<file path="src/rtl/control_pkg.sv">
// Shared encodings for the multicycle MIPS-subset control unit: FSM states,
// instruction fields, ALU codes, datapath mux selects and exception causes.
package control_pkg;

  typedef enum logic [4:0] {
    ST_RESET      = 5'd0,
    ST_FETCH      = 5'd1,
    ST_FETCH_WAIT = 5'd2,
    ST_DECODE     = 5'd3,
    ST_EXEC_R     = 5'd4,
    ST_EXEC_I     = 5'd5,
    ST_WB_R       = 5'd6,
    ST_WB_I       = 5'd7,
    ST_MEM_ADDR   = 5'd8,
    ST_MEM_READ   = 5'd9,
    ST_MEM_WAIT   = 5'd10,
    ST_MEM_WB     = 5'd11,
    ST_MEM_WRITE  = 5'd12,
    ST_BRANCH     = 5'd13,
    ST_JUMP       = 5'd14,
    ST_EXC_EPC    = 5'd15,
    ST_EXC_READ   = 5'd16,
    ST_EXC_WAIT   = 5'd17,
    ST_EXC_JUMP   = 5'd18
  } state_e;

  localparam logic [5:0] OP_RTYPE = 6'h00;
  localparam logic [5:0] OP_ADDI  = 6'h08;
  localparam logic [5:0] OP_LW    = 6'h23;
  localparam logic [5:0] OP_SW    = 6'h2B;
  localparam logic [5:0] OP_BEQ   = 6'h04;
  localparam logic [5:0] OP_J     = 6'h02;

  localparam logic [5:0] FN_ADD = 6'h20;
  localparam logic [5:0] FN_SUB = 6'h22;
  localparam logic [5:0] FN_AND = 6'h24;

  localparam logic [2:0] ALU_PASS_A = 3'b000;
  localparam logic [2:0] ALU_ADD    = 3'b001;
  localparam logic [2:0] ALU_SUB    = 3'b010;
  localparam logic [2:0] ALU_AND    = 3'b011;

  localparam logic [1:0] SRCA_PC  = 2'd0;
  localparam logic [1:0] SRCA_A   = 2'd1;
  localparam logic [1:0] SRCA_MDR = 2'd2;

  localparam logic [1:0] SRCB_B       = 2'd0;
  localparam logic [1:0] SRCB_FOUR    = 2'd1;
  localparam logic [1:0] SRCB_IMM     = 2'd2;
  localparam logic [1:0] SRCB_IMM_SH2 = 2'd3;

  localparam logic [1:0] RD_RT = 2'd0;
  localparam logic [1:0] RD_RD = 2'd1;
  localparam logic [1:0] RD_SP = 2'd2;
  localparam logic [1:0] RD_RA = 2'd3;

  localparam logic [1:0] DS_ALUOUT  = 2'd0;
  localparam logic [1:0] DS_MDR     = 2'd1;
  localparam logic [1:0] DS_SP_INIT = 2'd2;

  localparam logic [1:0] AD_PC     = 2'd0;
  localparam logic [1:0] AD_ALUOUT = 2'd1;
  localparam logic [1:0] AD_VECTOR = 2'd2;

  localparam logic [1:0] PCS_ALU     = 2'd0;
  localparam logic [1:0] PCS_ALUOUT  = 2'd1;
  localparam logic [1:0] PCS_JUMP    = 2'd2;
  localparam logic [1:0] PCS_MDR_LO8 = 2'd3;

  localparam logic [1:0] CAUSE_OPCODE = 2'd0;
  localparam logic [1:0] CAUSE_OVF    = 2'd1;

  function automatic logic funct_valid(input logic [5:0] f);
    return (f == FN_ADD) || (f == FN_SUB) || (f == FN_AND);
  endfunction

  function automatic logic [2:0] funct_alu(input logic [5:0] f);
    case (f)
      FN_ADD:  return ALU_ADD;
      FN_SUB:  return ALU_SUB;
      FN_AND:  return ALU_AND;
      default: return ALU_PASS_A;
    endcase
  endfunction

endpackage

</file>
<file path="src/rtl/control_unit.sv">
// Multicycle control FSM: sequences fetch/decode/execute/memory/write-back
// and the overflow / invalid-opcode exception path for the datapath.
module control_unit
  import control_pkg::*;
#(
  parameter int unsigned SP_INIT    = 227,
  parameter int unsigned VEC_OPCODE = 253,
  parameter int unsigned VEC_OVF    = 254
) (
  input  logic       clock,
  input  logic       reset,
  input  logic [5:0] opcode,
  input  logic [5:0] funct,
  input  logic       overflow,
  input  logic       zero,
  output logic       PCWrite,
  output logic       MemWrite,
  output logic       IRWrite,
  output logic       RegWrite,
  output logic       ABWrite,
  output logic       ALUOutWrite,
  output logic       EPCWrite,
  output logic       MDRWrite,
  output logic [1:0] ALUSrcA,
  output logic [1:0] ALUSrcB,
  output logic [2:0] ALUControl,
  output logic [1:0] RegDst,
  output logic [1:0] DataSrc,
  output logic [1:0] IorD,
  output logic [1:0] PCSource,
  output logic [1:0] ExcpCtrl
);

  // Handler targets arrive through the zero-extended MDR[7:0] jump, so the
  // vectors and initial SP must live in the 8-bit byte address space.
  if (SP_INIT > 255 || VEC_OPCODE > 255 || VEC_OVF > 255 || VEC_OPCODE == VEC_OVF) begin : g_param_check
    $error("control_unit: SP_INIT/VEC_* must be < 256 and vectors distinct");
  end

  state_e     state_q, state_d;
  state_e     dec_state;
  logic [1:0] cause_q, cause_d;

  always_ff @(posedge clock) begin
    if (reset) begin
      state_q <= ST_RESET;
      cause_q <= CAUSE_OPCODE;
    end else begin
      state_q <= state_d;
      cause_q <= cause_d;
    end
  end

  always_comb begin
    state_d = state_q;
    cause_d = cause_q;
    case (state_q)
      ST_RESET:      state_d = ST_FETCH;
      ST_FETCH:      state_d = ST_FETCH_WAIT;
      ST_FETCH_WAIT: state_d = ST_DECODE;
      ST_DECODE: begin
        case (opcode)
          OP_RTYPE: begin
            if (funct_valid(funct)) begin
              state_d = ST_EXEC_R;
            end else begin
              state_d = ST_EXC_EPC;
              cause_d = CAUSE_OPCODE;
            end
          end
          OP_ADDI:      state_d = ST_EXEC_I;
          OP_LW, OP_SW: state_d = ST_MEM_ADDR;
          OP_BEQ:       state_d = ST_BRANCH;
          OP_J:         state_d = ST_JUMP;
          default: begin
            state_d = ST_EXC_EPC;
            cause_d = CAUSE_OPCODE;
          end
        endcase
      end
      ST_EXEC_R: begin
        if (overflow && funct != FN_AND) begin
          state_d = ST_EXC_EPC;
          cause_d = CAUSE_OVF;
        end else begin
          state_d = ST_WB_R;
        end
      end
      ST_EXEC_I: begin
        if (overflow) begin
          state_d = ST_EXC_EPC;
          cause_d = CAUSE_OVF;
        end else begin
          state_d = ST_WB_I;
        end
      end
      ST_MEM_ADDR:   state_d = (opcode == OP_LW) ? ST_MEM_READ : ST_MEM_WRITE;
      ST_MEM_READ:   state_d = ST_MEM_WAIT;
      ST_MEM_WAIT:   state_d = ST_MEM_WB;
      ST_EXC_EPC:    state_d = ST_EXC_READ;
      ST_EXC_READ:   state_d = ST_EXC_WAIT;
      ST_EXC_WAIT:   state_d = ST_EXC_JUMP;
      ST_WB_R, ST_WB_I, ST_MEM_WB, ST_MEM_WRITE,
      ST_BRANCH, ST_JUMP, ST_EXC_JUMP:
                     state_d = ST_FETCH;
      default:       state_d = ST_RESET;
    endcase
  end

  // While reset is high, decode as RESET so no stale enable from the
  // interrupted state reaches the datapath.
  assign dec_state = reset ? ST_RESET : state_q;

  always_comb begin
    PCWrite     = 1'b0;
    MemWrite    = 1'b0;
    IRWrite     = 1'b0;
    RegWrite    = 1'b0;
    ABWrite     = 1'b0;
    ALUOutWrite = 1'b0;
    EPCWrite    = 1'b0;
    MDRWrite    = 1'b0;
    ALUSrcA     = SRCA_PC;
    ALUSrcB     = SRCB_B;
    ALUControl  = ALU_PASS_A;
    RegDst      = RD_RT;
    DataSrc     = DS_ALUOUT;
    IorD        = AD_PC;
    PCSource    = PCS_ALU;
    ExcpCtrl    = CAUSE_OPCODE;
    case (dec_state)
      ST_RESET: begin
        RegWrite = 1'b1;
        RegDst   = RD_SP;
        DataSrc  = DS_SP_INIT;
      end
      ST_FETCH: begin
        IorD       = AD_PC;
        ALUSrcA    = SRCA_PC;
        ALUSrcB    = SRCB_FOUR;
        ALUControl = ALU_ADD;
        PCSource   = PCS_ALU;
        PCWrite    = 1'b1;
      end
      ST_FETCH_WAIT: IRWrite = 1'b1;
      ST_DECODE: begin
        ABWrite     = 1'b1;
        ALUSrcA     = SRCA_PC;
        ALUSrcB     = SRCB_IMM_SH2;
        ALUControl  = ALU_ADD;
        ALUOutWrite = 1'b1;
      end
      ST_EXEC_R: begin
        ALUSrcA     = SRCA_A;
        ALUSrcB     = SRCB_B;
        ALUControl  = funct_alu(funct);
        ALUOutWrite = 1'b1;
      end
      ST_EXEC_I, ST_MEM_ADDR: begin
        ALUSrcA     = SRCA_A;
        ALUSrcB     = SRCB_IMM;
        ALUControl  = ALU_ADD;
        ALUOutWrite = 1'b1;
      end
      ST_WB_R: begin
        RegDst   = RD_RD;
        DataSrc  = DS_ALUOUT;
        RegWrite = 1'b1;
      end
      ST_WB_I: begin
        RegDst   = RD_RT;
        DataSrc  = DS_ALUOUT;
        RegWrite = 1'b1;
      end
      ST_MEM_READ: IorD = AD_ALUOUT;
      ST_MEM_WAIT: MDRWrite = 1'b1;
      ST_MEM_WB: begin
        RegDst   = RD_RT;
        DataSrc  = DS_MDR;
        RegWrite = 1'b1;
      end
      ST_MEM_WRITE: begin
        IorD     = AD_ALUOUT;
        MemWrite = 1'b1;
      end
      ST_BRANCH: begin
        ALUSrcA    = SRCA_A;
        ALUSrcB    = SRCB_B;
        ALUControl = ALU_SUB;
        PCSource   = PCS_ALUOUT;
        PCWrite    = zero;
      end
      ST_JUMP: begin
        PCSource = PCS_JUMP;
        PCWrite  = 1'b1;
      end
      ST_EXC_EPC: begin
        ALUSrcA    = SRCA_PC;
        ALUSrcB    = SRCB_FOUR;
        ALUControl = ALU_SUB;
        EPCWrite   = 1'b1;
      end
      ST_EXC_READ: begin
        IorD     = AD_VECTOR;
        ExcpCtrl = cause_q;
      end
      ST_EXC_WAIT: begin
        MDRWrite = 1'b1;
        ExcpCtrl = cause_q;
      end
      ST_EXC_JUMP: begin
        PCSource = PCS_MDR_LO8;
        PCWrite  = 1'b1;
        ExcpCtrl = cause_q;
      end
      default: ;
    endcase
  end

endmodule

</file>
<file path="config.mk">
export PLATFORM = ihp-sg13g2
export DESIGN_NAME = control_unit
export DESIGN_NICKNAME = d
export VERILOG_FILES = /design/src/rtl/control_pkg.sv /design/src/rtl/control_unit.sv
export SDC_FILE = /design/constraint.sdc
export NUM_CORES = 1
export LEC_CHECK = 0
export ABC_AREA = 0
export BUFFER_PORTS_ARGS = -buffer_cell sg13g2_buf_4
export CAP_MARGIN = 0
export CORE_UTILIZATION = 44
export CTS_CLUSTER_SIZE = 7
export DETAILED_ROUTE_END_ITERATION = 8
export PLACE_DENSITY_LB_ADDON = 0.2
export SLEW_MARGIN = 30
export SYNTH_ARGS = -nofsm -noshare
export SYNTH_HDL_FRONTEND = slang
export SYNTH_SLANG_ARGS = --single-unit
</file>
<file path="constraint.sdc">
create_clock -name clock -period 0.95 [get_ports clock]
set_input_delay 0.095 -clock clock [delete_from_list [all_inputs] [get_ports clock]]
set_output_delay 0.095 -clock clock [all_outputs]
set_load 0.01 [all_outputs]
</file>
==> results.txt, run 1 <==
* Status: finished with violations
- The checks that failed: negative setup slack.
- The clock arrives with 0.00266 ns of skew.
- STA classifies the critical path startpoint as a flop.
- Syn-to-layout area delta: 82.1%
- Setup slack on the worst reg-to-reg path comes out at -0.18 ns.
* Terminating pin of the worst hold path: cause_q[0]
- Across the VDD grid, the largest voltage drop is 11800 uV.
* Hold slack final: 0.238 ns
- Final routed wirelength across all metal layers: 7260 um
- The worst register-to-register path begins at state_q[3].
- Leakage power summed over all cells: 74.9 nW
* Clock transition time at the flip-flop clock pins of the worst setup and hold paths: 0.05 ns
- Arrival time of data at the critical path endpoint: 1.16 ns
* Post-detailed-route DRC marker count: 0
- Number of cells traversed by the worst hold path: 4
- CTS built an H-tree with a depth of 1.
- By area the synthesized netlist is led by sg13g2_dfrbpq_1, sg13g2_nor2_1, sg13g2_a21oi_1.
* Post-place instance area: roughly 0.0027 mm^2
- Area of the multi-input gates: about 0.0015 mm^2
- Dividing total power by cell area gives a power density of about 840 mW/mm^2.
- For the worst-skew pair, the clock arrives at the later sink with an insertion delay of 0.15 ns.
- The endpoint identified for the worst register-to-register timing path is state_q[4].
- Hold path startpoint: funct[2]
- Counting distinct cell types in the post-synthesis netlist gives 33.
- Starting density of the core: 47.2%
* Setup slack after layout: -0.182 ns
- The layout has 128 filler cells.
* Nets: 290
- Placed wire-length estimate after detailed placement: 4470 um
* Pin slew with the least headroom to its limit: 0.170 ns
* Maximum number of pins on one net before global-route repair: 9
- Global routing used 9.42% of the available tracks across all layers.
- Unrepaired setup endpoints after global routing: true
- Post-Route Setup TNS: -2.81 ns
* Overall die width: about 100 um
- The count of nets left with antenna violations once routing finished came out at 0.
* Design Power: 2.82 mW
* Core Rows: 16
* Final worst-path cycle share: 119%
- Including well taps, the total number of placed cells is 248.
- Path depth of the worst reg2reg path: 10
- The clock passes through at most 2 buffers.
- The cell sitting at the root of the clock tree is a sg13g2_buf_2.
* Die Footprint: approximately 0.0099 mm^2
- Upper clock frequency limit: 883 MHz
- STA puts the critical path data required time at 0.98 ns.
- The tree built by TritonCTS fans out to 6 sinks.
* Core box area: 0.00389 mm^2
- Across the run, the number of max-cap violations was 0.
* Synth Instances: 170
* DRT iter0 DRCs: ~260
- The number of hold violations in the final report was 0.
* Count of buffers inserted at the top-level ports: 37
- TritonCTS clock tree: done
* Final worst path period need: 1.13 ns
- Syn avg cell area: 10.8 um^2
* Register area share after synthesis: 16.0%
- From bottom edge to top edge, the die measures 99.6 um.
* Layout cell share with drive strength beyond 1: 43.0%
* Final Non-Filler Cells: around 270
* Kind of end point of the critical path: flop
- Routability-driven placement congestion ratio: roughly 0.52
- Worst slew margin: 93.2%
- Number of diodes: 0
- Post-detailed-route via-to-cell ratio: 6.42
- Largest fanout on the critical path: 8
* Area share of the largest cell type after synthesis: 16.0%
- Across all layers, the routed design uses 1746 vias.
- Overflow left after global routing: 0
- Tapcells inserted: 0
- Number of top-level pins: 41
- Counting flops and latches in the post-synthesis netlist gives 6.
* Post-CTS Hold Fix Bufs: 0
- YS warnings: 1
- In this run, CTS created clock tree buffers numbering 3.
- The via count of the first global-routing pass was between 1.5k and 2k.
- First-pass GRT wire length: between 10000 and 15000 um
- For this run, the leading register cell type out of synthesis is sg13g2_dfrbpq_1.
- The min-delay analysis places its worst path in the category in -> reg.
- Setup violations remaining at the end of the flow were counted as 28.
* Total area of sequential cells: 303 um^2
- Detailed-routing iteration count for the pre-antenna-repair pass: 4
- Number of pins with negative max-slew slack in the final report: 0
* Number of antenna violations at the first check in global routing: 0
- Routed length per instance: 26.7 um
* Post-route cell area: 0.00335 mm^2
- Post-synthesis cell type with the largest combined area: sg13g2_dfrbpq_1
- CP Class: reg -> reg
- The number of max-fanout violations in the final report was 0.
- The cell area that synthesis handed to floorplanning was between 0.0015 and 0.002 mm^2.
[cell usage after synthesis (6+ instances only)]
| cell | n |
|---|---|
| sg13g2_nor2_1 | 18 |
| sg13g2_a21oi_1 | 14 |
| sg13g2_nand2_1 | 13 |
| sg13g2_o21ai_1 | 13 |
| sg13g2_buf_1 | 10 |
| sg13g2_nor2b_1 | 10 |
| sg13g2_nor3_1 | 10 |
| sg13g2_nor4_1 | 10 |
| sg13g2_a21o_1 | 8 |
| sg13g2_inv_1 | 8 |
| sg13g2_dfrbpq_1 | 6 |
| sg13g2_nand3_1 | 6 |
[per-stage QoR]
stage | worst slack (ns) | util [%]
after CTS | -0.0911 | 82.1
after global placement | -0.0209 | 68.9
after global routing | -0.257 | 86.1
after detailed placement | -0.0462 | 68.9
final | -0.182 | 86.1
after floorplan | 0.00334 | -
[worst max-delay path, stage by stage, from the launching register on]
cell	delay, ns
sg13g2_dfrbpq_2	0.25
sg13g2_nand2_1	0.11
sg13g2_nor2_2	0.09
sg13g2_buf_1	0.09
sg13g2_buf_1	0.07
sg13g2_buf_1	0.06
sg13g2_buf_1	0.06
sg13g2_buf_1	0.06
sg13g2_buf_1	0.07
sg13g2_a21oi_1	0.08
sg13g2_nor2_1	0.07
[flip-flops by register name, indices dropped and copies added, names as in the netlist]
register and count:
cause_q 1, state_q 5
[metal layers]
layer | share of wire, % | track usage, % | wire length [um] | vias to the layer above
Metal4 | 13 | 0.851 | 970 | 0
Metal1 | - | - | - | 788
Metal5 | 0 | 0 | 0 | -
Metal3 | 36 | 11.4 | 2640 | 154
Metal2 | 50 | 27.6 | 3650 | 804
[power breakdown]
part,switching [mW],internal (mW)
Clock,0.0729,0.0625
Combinational,1.03,1.12
Sequential,0.0824,0.453
Total,1.19,1.64
[cell usage in the layout (no fill, tap or decap), types with 7 or more instances in the layout]
| cell type | Yosys | routed |
|---|---|---|
| sg13g2_a21oi_1 | 14 | 10 |
| sg13g2_nor2_1 | 18 | 12 |
| sg13g2_nand2_1 | 13 | 7 |
| sg13g2_nor3_2 | 0 | 7 |
| sg13g2_buf_1 | 10 | 42 |
| sg13g2_nor2_2 | 2 | 8 |
| sg13g2_nor2b_1 | 10 | 7 |
| sg13g2_nor4_2 | 0 | 8 |
| sg13g2_o21ai_1 | 13 | 13 |
| sg13g2_buf_8 | 3 | 20 |
| sg13g2_buf_2 | 3 | 17 |
| sg13g2_buf_4 | 0 | 32 |
| sg13g2_a21o_1 | 8 | 7 |
| sg13g2_nand2_2 | 1 | 7 |
[cells by family after synthesis]
family	after synthesis	share of synthesized area, %
simple gates	93	45.8
other cells	2	0.790
xor+xnor	3	2.37
flops	6	16.0
compound gates	42	23.4
buf+inv	24	11.6
[worst max-delay path by stage]
stage | start | to | slack, ns | depth (start not counted)
after floorplan | state_q[0] | state_q[1] | 0.003 | 6
after global placement | funct[3] | ALUControl[0] | -0.02 | 7
after detailed placement | state_q[4] | PCWrite | -0.05 | 5
after CTS | state_q[0] | IorD[0] | -0.09 | 5
after global routing | state_q[3] | state_q[4] | -0.26 | 10
final | state_q[3] | state_q[4] | -0.18 | 10
[cell type report]
class	count	area share, %
multi-input cells	138	45.8
inverters	8	1.52
clock buffers	3	0.813
repair buffers	108	40.9
flip-flops and latches	6	9.05
tie cells	9	1.95
[timing repair]
item                                    CTS  global route
setup buffers                            17             5
pin swaps                                16            15
cloned                                    0             0
endpoints found under the setup margin   27            28
gates resized for setup                  62            20
Power figures use the tool's default switching activity.
==> run 2: changes to the inputs <==
- PLACE_DENSITY: default -> 0.72
- PLACE_DENSITY_LB_ADDON: 0.2 -> default
==> run 2 against run 1 <==
Net effect:
- the run still ends with negative setup slack unresolved
- clock-buffer cell count stayed put
- sequential power up 6.9%
- fmax is 0.94% lower
- clock skew up 0.0047 ns
- cell area shrank 2.0%
- worst hold slack lost 0.0027 ns
- setup slack got worse by 0.011 ns
- wire length fell by 5.1%
- non-clock buffer count down 6
- critical endpoint is now PCSource[1]
==> results.txt, run 2 (synthesis results as in run 1) <==
* Placed wire-length estimate after detailed placement: 4570 um (+2.2%)
- Number of diodes: 0 (unchanged)
* Switching Share: 42.2% (+0.077 points)
- Path depth of the worst reg2reg path: 7 (-3)
- The worst register-to-register path ends at state_q[2].
- Setup slack after layout: -0.193 ns (-0.0107 ns)
- The number of buffers created by CTS is 3 (unchanged).
- FF-to-FF Start: state_q[0]
* Tapcells inserted: 0 (unchanged)
- Clock tree synthesis selected as its root buffer the cell sg13g2_buf_2.
- Metal4 usage in global routing: 0% (-0.85 points)
- The final routed DRC violation total came to 0 (unchanged).
- The residual overflow from global routing came to 0 (unchanged).
* Post-Route Setup TNS: -3.32 ns (-0.508 ns)
* Starting density of the core: 47.2% (unchanged)
* Number of pins with negative max-slew slack in the final report: 0 (unchanged)
- Status: finished with violations
- Combinational group share of total power: 74.9% (-1.4 points)
* First-pass GRT wire length: 9620 um (-7.7%)
* Number of top-level pins: 41 (unchanged)
- Via count of the routed design: 1686 (-3.4%)
- The largest registers in the layout are state_q (5), cause_q (1).
- Post-detailed-route via-to-cell ratio: 6.34 (-1.3%)
- The power per cell area was 858 mW/mm^2 (+1.7%).
* Max_cap viols: 0 (unchanged)
* Most flop-heavy register: state_q
* GR peak layer: Metal2
- Hold path startpoint: funct[2]
- The total iterations of the first detailed-routing run is 4 (unchanged).
- The count of filler cells inserted in the layout is 158 (+23%).
- Final routed wirelength across all metal layers: 6890 um (-5.1%)
- The core area was 0.00389 mm^2 (unchanged).
- Setup repair after global routing could not meet its margin everywhere.
- For hold timing, the worst endpoint is state_q[3].
- The pre-CTS setup slack is -0.0688 ns (-0.0226 ns).
- TritonCTS clock tree: done
- STA classifies the critical path endpoint as an output pin.
- The post-route fraction of the period consumed by the critical path was 120% (+1.1 points).
* Leakage power summed over all cells: 71.2 nW (-5.0%)
- The net switching power figure came to 1.19 mW (about the same).
- The share of post-route cells with drive strength above 1 is 43.6% (+0.59 points).
- The via count of the first global-routing pass was 1504 (-5.9%).
- The minimum clock period after layout was 1.14 ns (+0.0107 ns).
- The area of the die was 0.00993 mm^2 (unchanged).
- The die boundary height was 99.6 um (unchanged).
* DRT iter0 DRCs: 241 (-8.4%)
- Number of antenna violations at the first check in global routing: 0 (unchanged)
- Final count of negative-setup-slack endpoints: 27 (-3.6%)
- The tightest hold margin came to 0.235 ns (-0.00273 ns).
- The internal power summed over all cells came to 1.63 mW (-0.39%).
- Largest fanout on the critical path: 8 (unchanged)
- The end-of-flow core utilization is 84.4% (-1.7 points).
* ANT nets after route: 0 (unchanged)
- The peak ir drop on the vdd network came to 9080 uV (-23%).
* Design Power: 2.82 mW (-0.26%)
- The worst-case clock buffer depth came to 2 (unchanged).
- The count of nets after finishing was 284 (-2.1%).
- The number of port buffers came to 37 (unchanged).
- The average wire per standard cell was 25.9 um (-3.0%).
- Upper clock frequency limit: 875 MHz (-0.94%)
- The path class of the tightest hold or removal check is in -> reg.
- Clk network pwr share: 4.8% (about the same)
- Pin slew with the least headroom to its limit: 0.188 ns (+0.0176 ns)
- Compared with the post-synthesis result, the final layout area differs by 78.6%.
- Violated checks: negative setup slack
* Arrival time of data at the critical path endpoint: 1.05 ns (-0.11 ns)
- Insertion delay to the later sink of the worst-skew pair: 0.15 ns (about the same)
- Max Clock Skew: 0.00737 ns (+0.00471 ns)
- The placement row count came to 16 (unchanged).
* Most frequent standard cell in the layout excluding fill and tap cells: sg13g2_buf_1
- Number of cells traversed by the worst hold path: 4 (unchanged)
* Global-route track usage on Metal2: 24.1% (-3.5 points)
* Critical path required time: 0.85 ns (-0.13 ns)
- Leading cell types in the layout, fill and taps excluded: sg13g2_buf_1, sg13g2_buf_4, sg13g2_buf_2
- The width of the die was 99.6 um (unchanged).
* Routability-driven placement congestion ratio: 0.514 (-1.3%)
* Flip-flop count of the largest register after layout: 5 (unchanged)
* Clock transition time at the flip-flop clock pins of the worst setup and hold paths: 0.05 ns (about the same)
* Total track usage: 8.60% (-0.81 points)
- The setup slack on the worst flop-to-flop path came to -0.13 ns (+0.05 ns).
- Metal3 Resource Use GR: 11.8% (+0.46 points)
- The number of max-fanout violations in the final report came to 0 (unchanged).
- Clock Sinks: 6 (unchanged)
- Worst slew margin: 92.5% (-0.70 points)
- CTS HTree Levels: 1 (unchanged)
- The number of hold violations in the final report came to 0 (unchanged).
- Maximum number of pins on one net before global-route repair: 9 (unchanged)
* Power share of the sequential group: 20.3% (+1.4 points)
- CP startpoint kind: flop
- The worst setup path is of the reg -> out kind.
run 2: stage by stage:
| stage | std cells | cell area, um^2 |
|---|---|---|
| after detailed placement | 247 | 2660 |
| after CTS | 261 | 3000 |
| after global routing | 266 | 3280 |
| after global placement | 247 | 2660 |
| final | 266 | 3280 |
| after floorplan | 177 | 1890 |
run 2: area by class of cell:
cell class / count / area, um^2 / area share (%)
Clock buffer: 3 / 27.2 / 0.829
Inverter: 8 / 59.9 / 1.82
Multi-Input combinational cell: 138 / 1540 / 47.0
Sequential cell: 6 / 303 / 9.23
Tie cell: 9 / 65.3 / 1.99
Timing Repair Buffer: 102 / 1280 / 39.1
run 2: how the worst max path moves through the flow:
stage,endpoint,from,depth (start not counted)
after detailed placement,IorD[0],state_q[2],5
after global placement,MemWrite,state_q[3],5
final,PCSource[1],state_q[2],5
after CTS,PCWrite,state_q[2],6
after global routing,ALUControl[0],state_q[0],5
after floorplan,state_q[1],state_q[0],6
run 2: per-layer routing:
| metal | routed length (um) | part of all wire [%] |
|---|---|---|
| Metal5 | 0 | 0 |
| Metal2 | 3530 | 51 |
| Metal4 | 674 | 9.8 |
| Metal3 | 2680 | 39 |
run 2: repair_timing:
action,in CTS,in global routing
pin swaps,17,15
hold buffers,0,0
gates cloned,0,0
gates resized for setup,40,42
setup buffers,11,6
endpoints found under the setup margin,26,27
run 2: critical path, cell delays in order, from the launching register on:
cell             delay [ns]
sg13g2_dfrbpq_2        0.27
sg13g2_nor2_2          0.15
sg13g2_a21oi_1         0.11
sg13g2_nor4_2          0.14
sg13g2_buf_1           0.12
sg13g2_buf_4           0.10
run 2: power groups by stage:
stage / registers, mW / clock network, mW / logic [mW]
after floorplan: 0.474 / 0 / 0.866
after global routing: 0.580 / 0.144 / 2.24
after CTS: 0.547 / 0.123 / 1.68
after global placement: 0.513 / 0 / 1.37
final: 0.572 / 0.135 / 2.11
after detailed placement: 0.524 / 0 / 1.39
